===== config.mk =====
export PLATFORM = ihp-sg13g2
export DESIGN_NAME = tcam_lookup_controller
export DESIGN_NICKNAME = d
export VERILOG_FILES = /design/src/rtl/tcam_ctrl_pkg.sv /design/src/rtl/tcam_priority_encoder.sv /design/src/rtl/tcam_lookup_controller.sv
export SDC_FILE = /design/constraint.sdc
export NUM_CORES = 1
export LEC_CHECK = 0
export BUFFER_PORTS_ARGS = -buffer_cell sg13g2_buf_2
export CAP_MARGIN = 25
export CORE_ASPECT_RATIO = 1.2
export CORE_UTILIZATION = 55
export CTS_CLUSTER_DIAMETER = 30
export DETAILED_ROUTE_END_ITERATION = 6
export GPL_TIMING_DRIVEN = 0
export PLACE_DENSITY = 0.95
export SLEW_MARGIN = 20
export SYNTH_ARGS = -nofsm -noshare
export SYNTH_HDL_FRONTEND = slang
export SYNTH_SLANG_ARGS = --single-unit

===== constraint.sdc =====
create_clock -name clock -period 1.6 [get_ports clock]
set_input_delay 0 -clock clock [delete_from_list [all_inputs] [get_ports clock]]
set_output_delay 0 -clock clock [all_outputs]
set_load 0.01 [all_outputs]

===== src/rtl/tcam_ctrl_pkg.sv =====
// Shared types for the TCAM lookup controller.
// Optional feature macro: TCAM_CTRL_MATCH_COUNT_EN (adds rsp_count).
package tcam_ctrl_pkg;

    typedef enum logic [1:0] {
        IDLE  = 2'd0,
        ISSUE = 2'd1,
        WAIT  = 2'd2,
        RESP  = 2'd3
    } state_t;

    localparam logic OP_SEARCH = 1'b0;
    localparam logic OP_WRITE  = 1'b1;

    localparam logic REQ_A = 1'b0;
    localparam logic REQ_B = 1'b1;

endpackage


===== src/rtl/tcam_priority_encoder.sv =====
// Lowest-index-wins encoder for the CAM match vector.
// Purely combinational; all-zero vector gives hit 0, index 0.
module tcam_priority_encoder
    import tcam_ctrl_pkg::*;
#(
    parameter int ADDRESS_SIZE = 4,
    localparam int ENTRIES = 1 << ADDRESS_SIZE
) (
    input  logic [ENTRIES-1:0]      vec,
    output logic                    hit,
    output logic [ADDRESS_SIZE-1:0] index
);

    always_comb begin
        hit   = 1'b0;
        index = '0;
        for (int i = ENTRIES - 1; i >= 0; i--) begin
            if (vec[i]) begin
                hit   = 1'b1;
                index = i[ADDRESS_SIZE-1:0];
            end
        end
    end

endmodule


===== src/rtl/tcam_lookup_controller.sv =====
// Round-robin front end sharing one TCAM between requesters A and B.
// Define TCAM_CTRL_MATCH_COUNT_EN to add the rsp_count popcount output.
module tcam_lookup_controller
    import tcam_ctrl_pkg::*;
#(
    parameter int WORD_SIZE    = 8,
    parameter int ADDRESS_SIZE = 4,
    localparam int ENTRIES = 1 << ADDRESS_SIZE
) (
    input  logic                    clock,
    input  logic                    reset,
    input  logic                    a_valid,
    output logic                    a_ready,
    input  logic                    a_op,
    input  logic [WORD_SIZE-1:0]    a_word,
    input  logic [WORD_SIZE-1:0]    a_mask,
    input  logic [ADDRESS_SIZE-1:0] a_addr,
    input  logic                    b_valid,
    output logic                    b_ready,
    input  logic                    b_op,
    input  logic [WORD_SIZE-1:0]    b_word,
    input  logic [WORD_SIZE-1:0]    b_mask,
    input  logic [ADDRESS_SIZE-1:0] b_addr,
    output logic                    rsp_valid,
    input  logic                    rsp_ready,
    output logic                    rsp_id,
    output logic                    rsp_hit,
    output logic [ADDRESS_SIZE-1:0] rsp_index,
`ifdef TCAM_CTRL_MATCH_COUNT_EN
    output logic [ADDRESS_SIZE:0]   rsp_count,
`endif
    output logic [WORD_SIZE-1:0]    tcam_word,
    output logic [WORD_SIZE-1:0]    tcam_mask,
    output logic [ADDRESS_SIZE-1:0] tcam_address,
    output logic                    tcam_write,
    input  logic [ENTRIES-1:0]      tcam_matched
);

    state_t state, state_n;

    logic               last_grant;
    logic               op_q;
    logic               id_q;
    logic [ENTRIES-1:0] match_q;
    logic               grant_a;
    logic               grant_b;
    logic               accept;

    // Contention goes to whoever was not served last.
    always_comb begin
        grant_a = a_valid & (~b_valid | (last_grant == REQ_B));
        grant_b = b_valid & (~a_valid | (last_grant == REQ_A));
    end

    assign a_ready   = (state == IDLE) & grant_a;
    assign b_ready   = (state == IDLE) & grant_b;
    assign accept    = a_ready | b_ready;
    assign rsp_valid = (state == RESP);
    assign rsp_id    = id_q;

    always_ff @(posedge clock) begin
        if (!reset) begin
            state <= IDLE;
        end else begin
            state <= state_n;
        end
    end

    always_comb begin
        state_n = state;
        unique case (state)
            IDLE:    if (accept) state_n = ISSUE;
            ISSUE:   state_n = WAIT;
            WAIT:    state_n = RESP;
            RESP:    if (rsp_ready) state_n = IDLE;
            default: state_n = IDLE;
        endcase
    end

    // The CAM pins double as the request latch for word/mask/addr.
    always_ff @(posedge clock) begin
        if (!reset) begin
            last_grant   <= REQ_B;
            op_q         <= OP_SEARCH;
            id_q         <= REQ_A;
            match_q      <= '0;
            tcam_word    <= '0;
            tcam_mask    <= '0;
            tcam_address <= '0;
            tcam_write   <= 1'b0;
        end else begin
            tcam_write <= 1'b0;
            unique case (state)
                IDLE: begin
                    if (accept) begin
                        id_q         <= b_ready ? REQ_B : REQ_A;
                        op_q         <= b_ready ? b_op : a_op;
                        tcam_word    <= b_ready ? b_word : a_word;
                        tcam_mask    <= b_ready ? b_mask : a_mask;
                        tcam_address <= b_ready ? b_addr : a_addr;
                        tcam_write   <= b_ready ? b_op : a_op;
                    end
                end
                WAIT: begin
                    match_q <= (op_q == OP_SEARCH) ? tcam_matched : '0;
                end
                RESP: begin
                    if (rsp_ready) last_grant <= id_q;
                end
                default: ;
            endcase
        end
    end

    tcam_priority_encoder #(
        .ADDRESS_SIZE(ADDRESS_SIZE)
    ) u_penc (
        .vec  (match_q),
        .hit  (rsp_hit),
        .index(rsp_index)
    );

`ifdef TCAM_CTRL_MATCH_COUNT_EN
    always_comb begin
        rsp_count = '0;
        for (int i = 0; i < ENTRIES; i++) begin
            rsp_count = rsp_count + {{ADDRESS_SIZE{1'b0}}, match_q[i]};
        end
    end
`endif

endmodule


==> results of run 1 <==
[critical path, cell delays in order, from the launching register on]
cell	delay, ns
sg13g2_dfrbpq_2	0.23
sg13g2_nor2_2	0.14
sg13g2_nand3_1	0.18
sg13g2_buf_4	0.14
sg13g2_buf_4	0.09
sg13g2_buf_2	0.13
sg13g2_o21ai_1	0.15
sg13g2_a21oi_1	0.07
sg13g2_dlygate4sd3_1	0.41
[path summary, 6_finish.rpt]
| kind | from | endpoint |
|---|---|---|
| max reg2reg | state[1] | tcam_address[1] |
| min | b_mask[5] | tcam_mask[5] |
| max | state[1] | tcam_address[1] |
| min reg2reg | tcam_mask[5] | tcam_mask[5] |
[cells by family (layout without fill, tap and decap cells)]
kind of cell	after synthesis	count (layout)	synth area share [%]
DFF	42	42	48.4
AOI/OAI and AO/OA	91	91	21.9
and+or+nand+nor	96	96	19.4
buffers and inverters	41	214	10.1
other	1	42	0.171
[sequential cells by signal (all words and copies together), names as in the netlist]
register / flops
match_q: 16
tcam_mask: 8
tcam_word: 8
tcam_address: 4
state: 2
last_grant: 1
op_q: 1
rsp_id: 1
tcam_write: 1
[power groups by stage]
stage	Sequential, W	Clock, W	Combinational [W]
after floorplan	0.00160	0	0.000316
after global placement	0.00159	0	0.000513
after detailed placement	0.00160	0	0.000547
after CTS	0.00158	0.000472	0.000648
after global routing	0.00160	0.000528	0.000773
final	0.00159	0.000485	0.000720
[per-stage QoR]
step	setup TNS (ns)	instance area, µm²	instances	power, W
after global placement	0	5370	403	0.00211
after global routing	-1.10	6510	485	0.00290
after floorplan	0	4550	312	0.00192
after CTS	0	6470	484	0.00270
after detailed placement	0	5490	419	0.00215
final	-0.190	6510	485	0.00280
[cells in the final DEF, fill, tap and decap left out, types with 15 or more instances in the layout]
| cell type | count |
|---|---|
| sg13g2_dlygate4sd3_1 | 51 |
| sg13g2_a21oi_2 | 19 |
| sg13g2_nand2_1 | 26 |
| sg13g2_inv_1 | 24 |
| sg13g2_buf_1 | 16 |
| sg13g2_a21oi_1 | 42 |
| sg13g2_buf_4 | 15 |
| sg13g2_dfrbpq_1 | 40 |
| sg13g2_nor2b_1 | 26 |
| sg13g2_buf_2 | 102 |
| sg13g2_o21ai_1 | 29 |
| sg13g2_nor3_1 | 18 |
| sg13g2_tiehi | 42 |
[repair_timing]
action / 4_1_cts / 5_1_grt
endpoints found under the hold margin: 32 / 1
setup endpoints to repair: 0 / 13
hold buffers: 50 / 1
gates resized for setup: 0 / 11
[synthesized netlist by cell type, drive strengths merged]
cell     n
a21oi   61
a22oi    1
and2     3
and3     1
buf     21
dfrbpq  42
inv     20
nand2   26
nand2b   2
nand3    4
nor2     9
nor2b   26
nor3    18
nor4     4
o21ai   29
or2      2
or3      1
tiehi    1
[metal layers]
layer   global-route usage (%)  up-vias
Metal5                       0        -
Metal4                    1.96       10
Metal3                    15.8      266
Metal2                    36.2     1445
Metal1                       -     1325
[final cells by class]
| cell class | instances | area, µm² | area share [%] |
|---|---|---|---|
| Clock inverter | 6 | 32.7 | 0.502 |
| Buffer | 21 | 301 | 4.63 |
| Inverter | 20 | 127 | 1.95 |
| Timing Repair Buffer | 158 | 1800 | 27.6 |
| Clock buffer | 9 | 131 | 2.01 |
| Sequential cell | 42 | 2060 | 31.7 |
| Multi-Input combinational cell | 187 | 1760 | 27.0 |
| Tie cell | 42 | 305 | 4.68 |
==> reports/results.ini, run 1 <==
[grt]
gr-total-overflow=0
first_global_vias=2860
grt_util_all_layers_pct=12.7
maximum_number_of_pins_on_one_net_before_global_route_repair=9
first_pass_grt_wire_length_mm=20.8
grt_antenna_before_repair=0

[timing]
whs_ns=0.00961
max_slew_margin_pct=91.4
max_clock_freq_ghz=0.602
finalCriticalPeriod_ns=1.66
final_critical_path_setup_slack_ns=-0.0601
fin_crit_sh_pct=104
final_hold_viol_count=0
finalSetupViolations=7
skew_ns=0.00914
timing.final.max_slew_violations=0
tightestPinTransition_ns=0.215
pins_over_their_fanout_limit=0

[synth]
synthDominantAreaCellType=sg13g2_dfrbpq_1
synth.top_cells.by_area=sg13g2_dfrbpq_1, sg13g2_a21oi_1, sg13g2_a21oi_2, sg13g2_o21ai_1, sg13g2_nor2b_1
seq_total_area_yosys_pct=48.4
ys_seq_elements=42
netlist_instances=271
postSynthAreaPerCell_um2=15.7
synthDistinctLibCells=26
post_synth_design_cell_area_um2=4250
yosysWarnings=1
yosys.area.top_type_share_pct=48.4

[hold_path]
holdPathStages=3
holdCritPathClass=in -> reg

[clock_tree]
path_clk_slew_ns=0.05
ctsHtreeMaxLevel=3
cts_root_buf=sg13g2_buf_4
cts.sink_count=42
cts_buffer_depth=2
clock_tree_from_tritoncts=built
cts_buffers=9
insertion_delay_ns=0.23
post_cts.repair.setup_buffers=0

[power]
powerDensity_nw_per_um2=430
combinationalPowerShare_pct=25.7
switching_power_w=0.000682
power.switching_fraction_pct=24.4
internal-power_w=0.00212
clkPwrFrac_pct=17.3
peakVddDrop_v=0.00607
power.sequential.fraction_pct=56.9
total_leakage_power_nw=132

[cells_and_area]
insertedDiodeCount=0
final.fill_count=226
drive_above_1_share_pct=29.9
flow.area_growth_from_synthesis_pct=53.2
final_core_util_pct=86.5
design.final.nets=544

[route]
routed_wirelength_mm=15.5
viasPerCell=6.28
drc=0
maxUsedRoutingLayer=Metal5
metal2Wirelength_mm=7.62
wl_metal3_mm=5.75
initialDrtViolationCount=346
route.metal4.wl_mm=2.07
drtAntennaViolNets=0
avgRoutedWirePerCell_um=31.9
total_via_count_after_detailed_routing=3046
drtPass1Iterations=7

[placed_design]
place.port_buffers=91
dp_hpwl_mm=8.37
dp_worst_setup_slack_ns=0.383
globalplace.congestion=0.580

[critical_path]
required_ns=1.71
critical_path_peak_fanout=8
worstRegToRegCells=8
crit_arrival_ns=1.77
nature_of_the_critical_path_endpoint=register
setup.worst_path.class=reg -> reg
r2r_setup_slack_ns=-0.06
critical_path_start_type=register

[floorplanning]
die_width_um=115
die_h_um=131
die_area_um2=15100
ios=93
core-area_um2=7530
initial_core_util_pct=56.4
num_tap_cells=0
rows=25

[run_status]
run_status=complete, but fails checks
failed_checks=setup timing

[job]
total_of_max_cap_violations=0

Note: power is estimated with default switching activity, not from simulation.
==> inputs of run 2 (changes only) <==
CTS_BUF_LIST = sg13g2_buf_16   (was default)
==> reports/results.ini, run 2 (synthesis results as in run 1) <==
[run_status]
run_status=completed  ; was complete, but fails checks

[critical_path]
setup.worst_path.class=reg -> reg  ; unchanged
max_stage_delay_ns=0.23  ; was 0.41 ns
nature_of_the_critical_path_endpoint=register  ; unchanged
crit_arrival_ns=1.27  ; was 1.77 ns
timing.critical_path.buf_inv=4  ; unchanged
slowest_stage=sg13g2_dfrbpq_1  ; was sg13g2_dlygate4sd3_1
critical-path-top-delay-family=buffers and inverters  ; unchanged
critical_path_peak_fanout=8  ; unchanged
required_ns=1.63  ; was 1.71 ns
worstPathCellList=nor2_2 > nand3_1 > buf_4 > inv_8 > buf_16 > buf_1 > a21oi_2 > a21oi_1  ; was nor2_2 > nand3_1 > buf_4 > buf_4 > buf_2 > o21ai_1 > a21oi_1 > dlygate4sd3_1
critical_path_start_type=register  ; unchanged

[cells_and_area]
layout_top_registers=match_q (16), tcam_mask (8), tcam_word (8)  ; unchanged
final.fill_count=312  ; was 226
largest_reg_flops=16  ; unchanged
insertedDiodeCount=0  ; unchanged
design.final.nets=493  ; was 544
drive_above_1_share_pct=31.3  ; was 29.9%
flow.area_growth_from_synthesis_pct=39.5  ; was 53.2%
max_flop_register=match_q  ; unchanged
layout.cells.most_common_list=sg13g2_buf_2, sg13g2_a21oi_1, sg13g2_dfrbpq_1, sg13g2_tiehi, sg13g2_o21ai_1  ; was sg13g2_buf_2, sg13g2_dlygate4sd3_1, sg13g2_a21oi_1, sg13g2_tiehi, sg13g2_dfrbpq_1
multiInputGateArea_um2=1760  ; unchanged
layout.area.seq_um2=2060  ; about the same
leading_cell_type_in_the_layout_fill_and_taps_excluded=sg13g2_buf_2  ; unchanged

[timing]
pins_over_their_fanout_limit=0  ; unchanged
timing.final.max_slew_violations=0  ; unchanged
skew_ns=0.00352  ; was 0.00914 ns
tightestPinTransition_ns=0.271  ; was 0.215 ns
finalSetupViolations=0  ; was 7
setup-tns-final_ns=0  ; was -0.190 ns
max_clock_freq_ghz=0.805  ; was 0.602 GHz
final_hold_viol_count=0  ; unchanged
max_slew_margin_pct=89.2  ; was 91.4%
final_critical_path_setup_slack_ns=0.358  ; was -0.0601 ns
fin_crit_sh_pct=77.6  ; was 104%
grt_setup_unrepaired=no
finalCriticalPeriod_ns=1.24  ; was 1.66 ns

[floorplanning]
initial_core_util_pct=56.4  ; unchanged
ios=93  ; unchanged
die_width_um=115  ; unchanged
core-area_um2=7530  ; unchanged
num_tap_cells=0  ; unchanged
die_area_um2=15100  ; unchanged
rows=25  ; unchanged
die_h_um=131  ; unchanged

[power]
total_leakage_power_nw=151  ; was 132 nW
peakVddDrop_v=0.0157  ; was 0.00607 V
powerDensity_nw_per_um2=560  ; was 430 nW/µm²

[placed_design]
place.port_buffers=91  ; unchanged
dp_worst_setup_slack_ns=0.383  ; unchanged
dp_hpwl_mm=8.37  ; unchanged
globalplace.congestion=0.580  ; unchanged

[clock_tree]
cts_buffer_depth=2  ; unchanged
cts_root_buf=sg13g2_buf_16  ; was sg13g2_buf_4
post_cts.repair.setup_buffers=0  ; unchanged
cts_buffers=9  ; unchanged
ctsHtreeMaxLevel=3  ; unchanged
insertion_delay_ns=0.16  ; was 0.23 ns
cts-resized-gates=0  ; unchanged
postCtsHoldBufs=0  ; was 50
cts.sink_count=42  ; unchanged
path_clk_slew_ns=0.02  ; was 0.05 ns
clock_tree_from_tritoncts=built  ; unchanged

[grt]
first_pass_grt_wire_length_mm=16.2  ; was 20.8 mm
grt_antenna_before_repair=0  ; unchanged
first_global_vias=2413  ; was 2860
maximum_number_of_pins_on_one_net_before_global_route_repair=9  ; unchanged
gr-total-overflow=0  ; unchanged
grt_util_all_layers_pct=9.69  ; was 12.7%

[route]
drtPass1Iterations=4  ; was 7
drc=0  ; unchanged
routed_wirelength_mm=10.4  ; was 15.5 mm
avgRoutedWirePerCell_um=24.0  ; was 31.9 µm
total_via_count_after_detailed_routing=2365  ; was 3046
initialDrtViolationCount=169  ; was 346
drtAntennaViolNets=0  ; unchanged
viasPerCell=5.45  ; was 6.28

[hold_path]
holdCritPathClass=in -> reg  ; unchanged

[job]
total_of_max_cap_violations=0  ; unchanged

## run 2: layout make-up
class | instances | area share, %
Clock buffer | 9 | 6.88
Timing Repair Buffer | 107 | 15.9
Buffer | 21 | 5.08
Multi-Input combinational cell | 187 | 29.6
Inverter | 20 | 2.14
Sequential cell | 42 | 34.7
Tie cell | 42 | 5.14
Clock inverter | 6 | 0.551
## run 2: through the flow
step	area (µm²)	instances	hold WS [ns]	util, %	total power (W)
final	5930	434	0.0440	78.7	0.00332
after detailed placement	5490	419	0.205	72.9	0.00215
after global routing	5930	434	0.0315	78.7	0.00343
after CTS	5930	434	0.0350	78.7	0.00332
after global placement	5370	403	0.199	71.3	0.00211
after floorplan	4550	312	0.128	-	0.00192
## run 2: path summary, 6_finish.rpt
check,startpoint,end,slack [ns],cells after the start
setup / recovery,state[1],tcam_word[3],0.36,8
hold / removal,a_addr[2],tcam_address[2],0.04,3
setup reg to reg,state[1],tcam_word[3],0.36,8
hold reg to reg,tcam_word[7],tcam_word[7],0.29,2
## run 2: report_power, final
group	internal (W)	switching (W)	total, W
Clock	0.000827	0.000343	0.00117
Sequential	0.00155	0.0000429	0.00159
Combinational	0.000263	0.000294	0.000558
## run 2: worst min-delay path: cells and delay by family
| family | cells | cell delay, ns |
|---|---|---|
| AOI/OAI and AO/OA | 2 | 0.11 |
| buffers and inverters | 1 | 0.06 |
## run 2: metal layers
layer | vias to the layer above | GRT usage [%] | wire [µm]
Metal3 | 92 | 12.4 | 3980
Metal5 | - | 0 | 0
Metal1 | 1225 | - | -
Metal2 | 1048 | 28.5 | 5940
Metal4 | 0 | 0.189 | 504
==> inputs of run 3 (changes only) <==
ABC_AREA = 1   (was default)
CORE_UTILIZATION = 50   (was 55)
PLACE_DENSITY = 0.91   (was 0.95)
clock period = 1.23 ns   (was 1.6 ns; I/O delays follow)
==> reports/results.ini, run 3 <==
[timing]
final_hold_viol_count=0  ; unchanged
timing.final.max_slew_violations=0  ; unchanged
finalCriticalPeriod_ns=1.11  ; was 1.24 ns
pins_over_their_fanout_limit=0  ; unchanged
skew_ns=0.00327  ; was 0.00352 ns
tightestPinTransition_ns=0.265  ; was 0.271 ns
final_critical_path_setup_slack_ns=0.121  ; was 0.358 ns
fin_crit_sh_pct=90.2  ; was 77.6%
max_clock_freq_ghz=0.902  ; was 0.805 GHz
max_slew_margin_pct=89.4  ; was 89.2%
finalSetupViolations=0  ; unchanged

[synth]
seq_total_area_yosys_pct=51.0  ; was 48.4%
ys_seq_elements=42  ; unchanged
postSynthAreaPerCell_um2=14.2  ; was 15.7 µm²
most_used_flip_flop_cell_after_synthesis=sg13g2_dfrbpq_1  ; unchanged
yosys.cell_count.top_type=sg13g2_inv_1
synthDistinctLibCells=20  ; was 26
post_synth_design_cell_area_um2=4030  ; was 4250 µm²
yosysWarnings=1  ; unchanged
synthDominantAreaCellType=sg13g2_dfrbpq_1  ; unchanged
yosys.area.top_type_share_pct=51.0  ; was 48.4%
netlist_instances=285  ; was 271
synth.top_cells.by_area=sg13g2_dfrbpq_1, sg13g2_o21ai_1, sg13g2_nand2b_1, sg13g2_nand2_1, sg13g2_inv_1  ; was sg13g2_dfrbpq_1, sg13g2_a21oi_1, sg13g2_a21oi_2, sg13g2_o21ai_1, sg13g2_nor2b_1
synth_top_cells_by_count=sg13g2_inv_1, sg13g2_o21ai_1, sg13g2_dfrbpq_1  ; was sg13g2_a21oi_1, sg13g2_dfrbpq_1, sg13g2_o21ai_1

[critical_path]
crit_arrival_ns=1.13  ; was 1.27 ns
required_ns=1.25  ; was 1.63 ns
worstRegToRegCells=9  ; was 8
critical_path_start_type=register  ; unchanged
r2r_setup_slack_ns=0.12  ; was 0.36 ns
setup.worst_path.class=reg -> reg  ; unchanged
critical_path_peak_fanout=8  ; unchanged
nature_of_the_critical_path_endpoint=register  ; unchanged
regToRegStartpoint=state[0]  ; was state[1]
r2r-end=tcam_mask[1]  ; was tcam_word[3]

[power]
design_power_total_w=0.00422  ; was 0.00332 W
clkPwrFrac_pct=35.8  ; was 35.3%
peakVddDrop_v=0.0254  ; was 0.0157 V
total_leakage_power_nw=164  ; was 151 nW
switching_power_w=0.000829  ; was 0.000680 W
combinationalPowerShare_pct=15.2  ; was 16.8%
power.switching_fraction_pct=19.7  ; was 20.5%
powerDensity_nw_per_um2=736  ; was 560 nW/µm²
internal-power_w=0.00339  ; was 0.00264 W
power.sequential.fraction_pct=49.0  ; was 47.9%

[floorplanning]
die_width_um=117  ; was 115 µm
ios=93  ; unchanged
initial_core_util_pct=52.3  ; was 56.4%
num_tap_cells=0  ; unchanged
die_area_um2=15600  ; was 15100 µm²
core-area_um2=7710  ; was 7530 µm²
rows=25  ; unchanged
die_h_um=133  ; was 131 µm

[route]
total_via_count_after_detailed_routing=2219  ; was 2365
route.metal4.wl_um=211  ; was 504 µm
drtPass1Iterations=4  ; unchanged
avgRoutedWirePerCell_um=20.6  ; was 24.0 µm
viasPerCell=4.96  ; was 5.45
drc=0  ; unchanged
initialDrtViolationCount=127  ; was 169
metal2Wirelength_mm=5.22  ; was 5.94 mm
wl_metal3_mm=3.70  ; was 3.98 mm
drtAntennaViolNets=0  ; unchanged
routed_wirelength_mm=9.20  ; was 10.4 mm

[cells_and_area]
layout_top_registers=match_q (16), tcam_mask (8), tcam_word (8)  ; unchanged
largest_reg_flops=16  ; unchanged
flow.area_growth_from_synthesis_pct=42.1  ; was 39.5%
max_flop_register=match_q  ; unchanged
final_core_util_pct=74.3  ; was 78.7%
leading_cell_type_in_the_layout_fill_and_taps_excluded=sg13g2_buf_2  ; unchanged
layout.cells.most_common_list=sg13g2_buf_2, sg13g2_inv_1, sg13g2_o21ai_1  ; was sg13g2_buf_2, sg13g2_a21oi_1, sg13g2_dfrbpq_1, sg13g2_tiehi, sg13g2_o21ai_1
design.final.nets=506  ; was 493
final.fill_count=361  ; was 312
drive_above_1_share_pct=27.3  ; was 31.3%
stdcell_area_um2=5730  ; was 5930 µm²
insertedDiodeCount=0  ; unchanged

[clock_tree]
cts.sink_count=42  ; unchanged
insertion_delay_ns=0.16  ; about the same
ctsHtreeMaxLevel=3  ; unchanged
cts_root_buf=sg13g2_buf_16  ; unchanged
cts_buffer_depth=2  ; unchanged
cts_buffers=9  ; unchanged
clock_tree_from_tritoncts=built  ; unchanged
postCtsHoldBufs=0  ; unchanged
path_clk_slew_ns=0.02  ; about the same

[placed_design]
globalplace.congestion=0.577  ; was 0.580
postPlaceCellArea_um2=5260  ; was 5490 µm²
place.port_buffers=92  ; was 91
dp_worst_setup_slack_ns=0.0730  ; was 0.383 ns
dp_hpwl_mm=7.58  ; was 8.37 mm

[run_status]
run_status=completed  ; unchanged

[grt]
gr-total-overflow=0  ; unchanged
maximum_number_of_pins_on_one_net_before_global_route_repair=9  ; unchanged
first_pass_grt_wire_length_mm=14.3  ; was 16.2 mm
first_global_vias=2259  ; was 2413
grt_antenna_before_repair=0  ; unchanged
grt_util_all_layers_pct=8.40  ; was 9.69%

[hold_path]
hold_worst_path_end=match_q[3]  ; was tcam_address[2]
worst_hold_startpoint=tcam_matched[3]  ; was a_addr[2]
holdPathStages=3  ; unchanged
holdCritPathClass=in -> reg  ; unchanged

[job]
total_of_max_cap_violations=0  ; unchanged

run 3: worst max path at each step:
stage / startpoint / to / slack, ns
after floorplan: state[0] / tcam_address[0] / 0.32
after global placement: state[0] / tcam_mask[5] / 0.23
after detailed placement: state[0] / tcam_mask[1] / 0.07
after CTS: state[0] / tcam_mask[1] / 0.05
after global routing: state[0] / tcam_word[6] / -0.0002
final: state[0] / tcam_mask[1] / 0.12
run 3: logic make-up (layout without fill, tap and decap cells):
| group | Yosys count | in the layout | synth area share (%) |
|---|---|---|---|
| mux | 1 | 1 | 0.450 |
| buf+inv | 60 | 181 | 9.09 |
| other cells | 1 | 42 | 0.180 |
| simple gates | 113 | 113 | 24.0 |
| compound gates | 68 | 68 | 15.3 |
| flops | 42 | 42 | 51.0 |
run 3: per-layer routing:
| layer | track usage, % | part of all wire, % |
|---|---|---|
| Metal4 | 0 | 2.3 |
| Metal2 | 22.8 | 57 |
| Metal3 | 12.2 | 40 |
| Metal5 | 0 | 0.64 |
run 3: worst max-delay path: stages, from the launching register on:
cell and delay [ns]:
sg13g2_dfrbpq_1 0.22, sg13g2_nor2_2 0.10, sg13g2_nand3b_1 0.13, sg13g2_inv_2 0.06, sg13g2_nor2_2 0.06, sg13g2_nor2_2 0.06, sg13g2_buf_4 0.10, sg13g2_buf_2 0.12
sg13g2_nand2b_1 0.07, sg13g2_o21ai_1 0.05
run 3: cell type report:
cell class                 instances  area, µm²  share of cell area, %
sequential                        42       2060                   35.9
clock inverter                     6       32.7                  0.570
tie                               42        305                   5.32
clock buffer                       9        408                   7.12
timing repair buffer             106        947                   16.5
inverter                          47        259                   4.53
buffer                            13        107                   1.87
multi-input combinational        182       1610                   28.1
run 3: timing repair:
action                     4_1_cts  5_1_grt
hold endpoints to repair         0        0
setup endpoints to repair        0       17
setup buffers                    0        1
resized for setup                0       10
run 3: power by group through the flow:
stage | logic (W) | registers, W | clock network (W)
global route | 0.000716 | 0.00208 | 0.00159
finish | 0.000641 | 0.00207 | 0.00151
detailed placement | 0.000629 | 0.00208 | 0
global placement | 0.000590 | 0.00207 | 0
floorplan | 0.000338 | 0.00208 | 0
CTS | 0.000633 | 0.00207 | 0.00153
run 3: stage by stage:
| step | hold slack [ns] | cells | setup TNS, ns |
|---|---|---|---|
| final | 0.0247 | 447 | 0 |
| after global routing | 0.0177 | 447 | -0.000189 |
| after detailed placement | 0.187 | 431 | 0 |
| after CTS | 0.00840 | 446 | 0 |
| after global placement | 0.183 | 418 | 0 |
| after floorplan | 0.0923 | 326 | 0 |
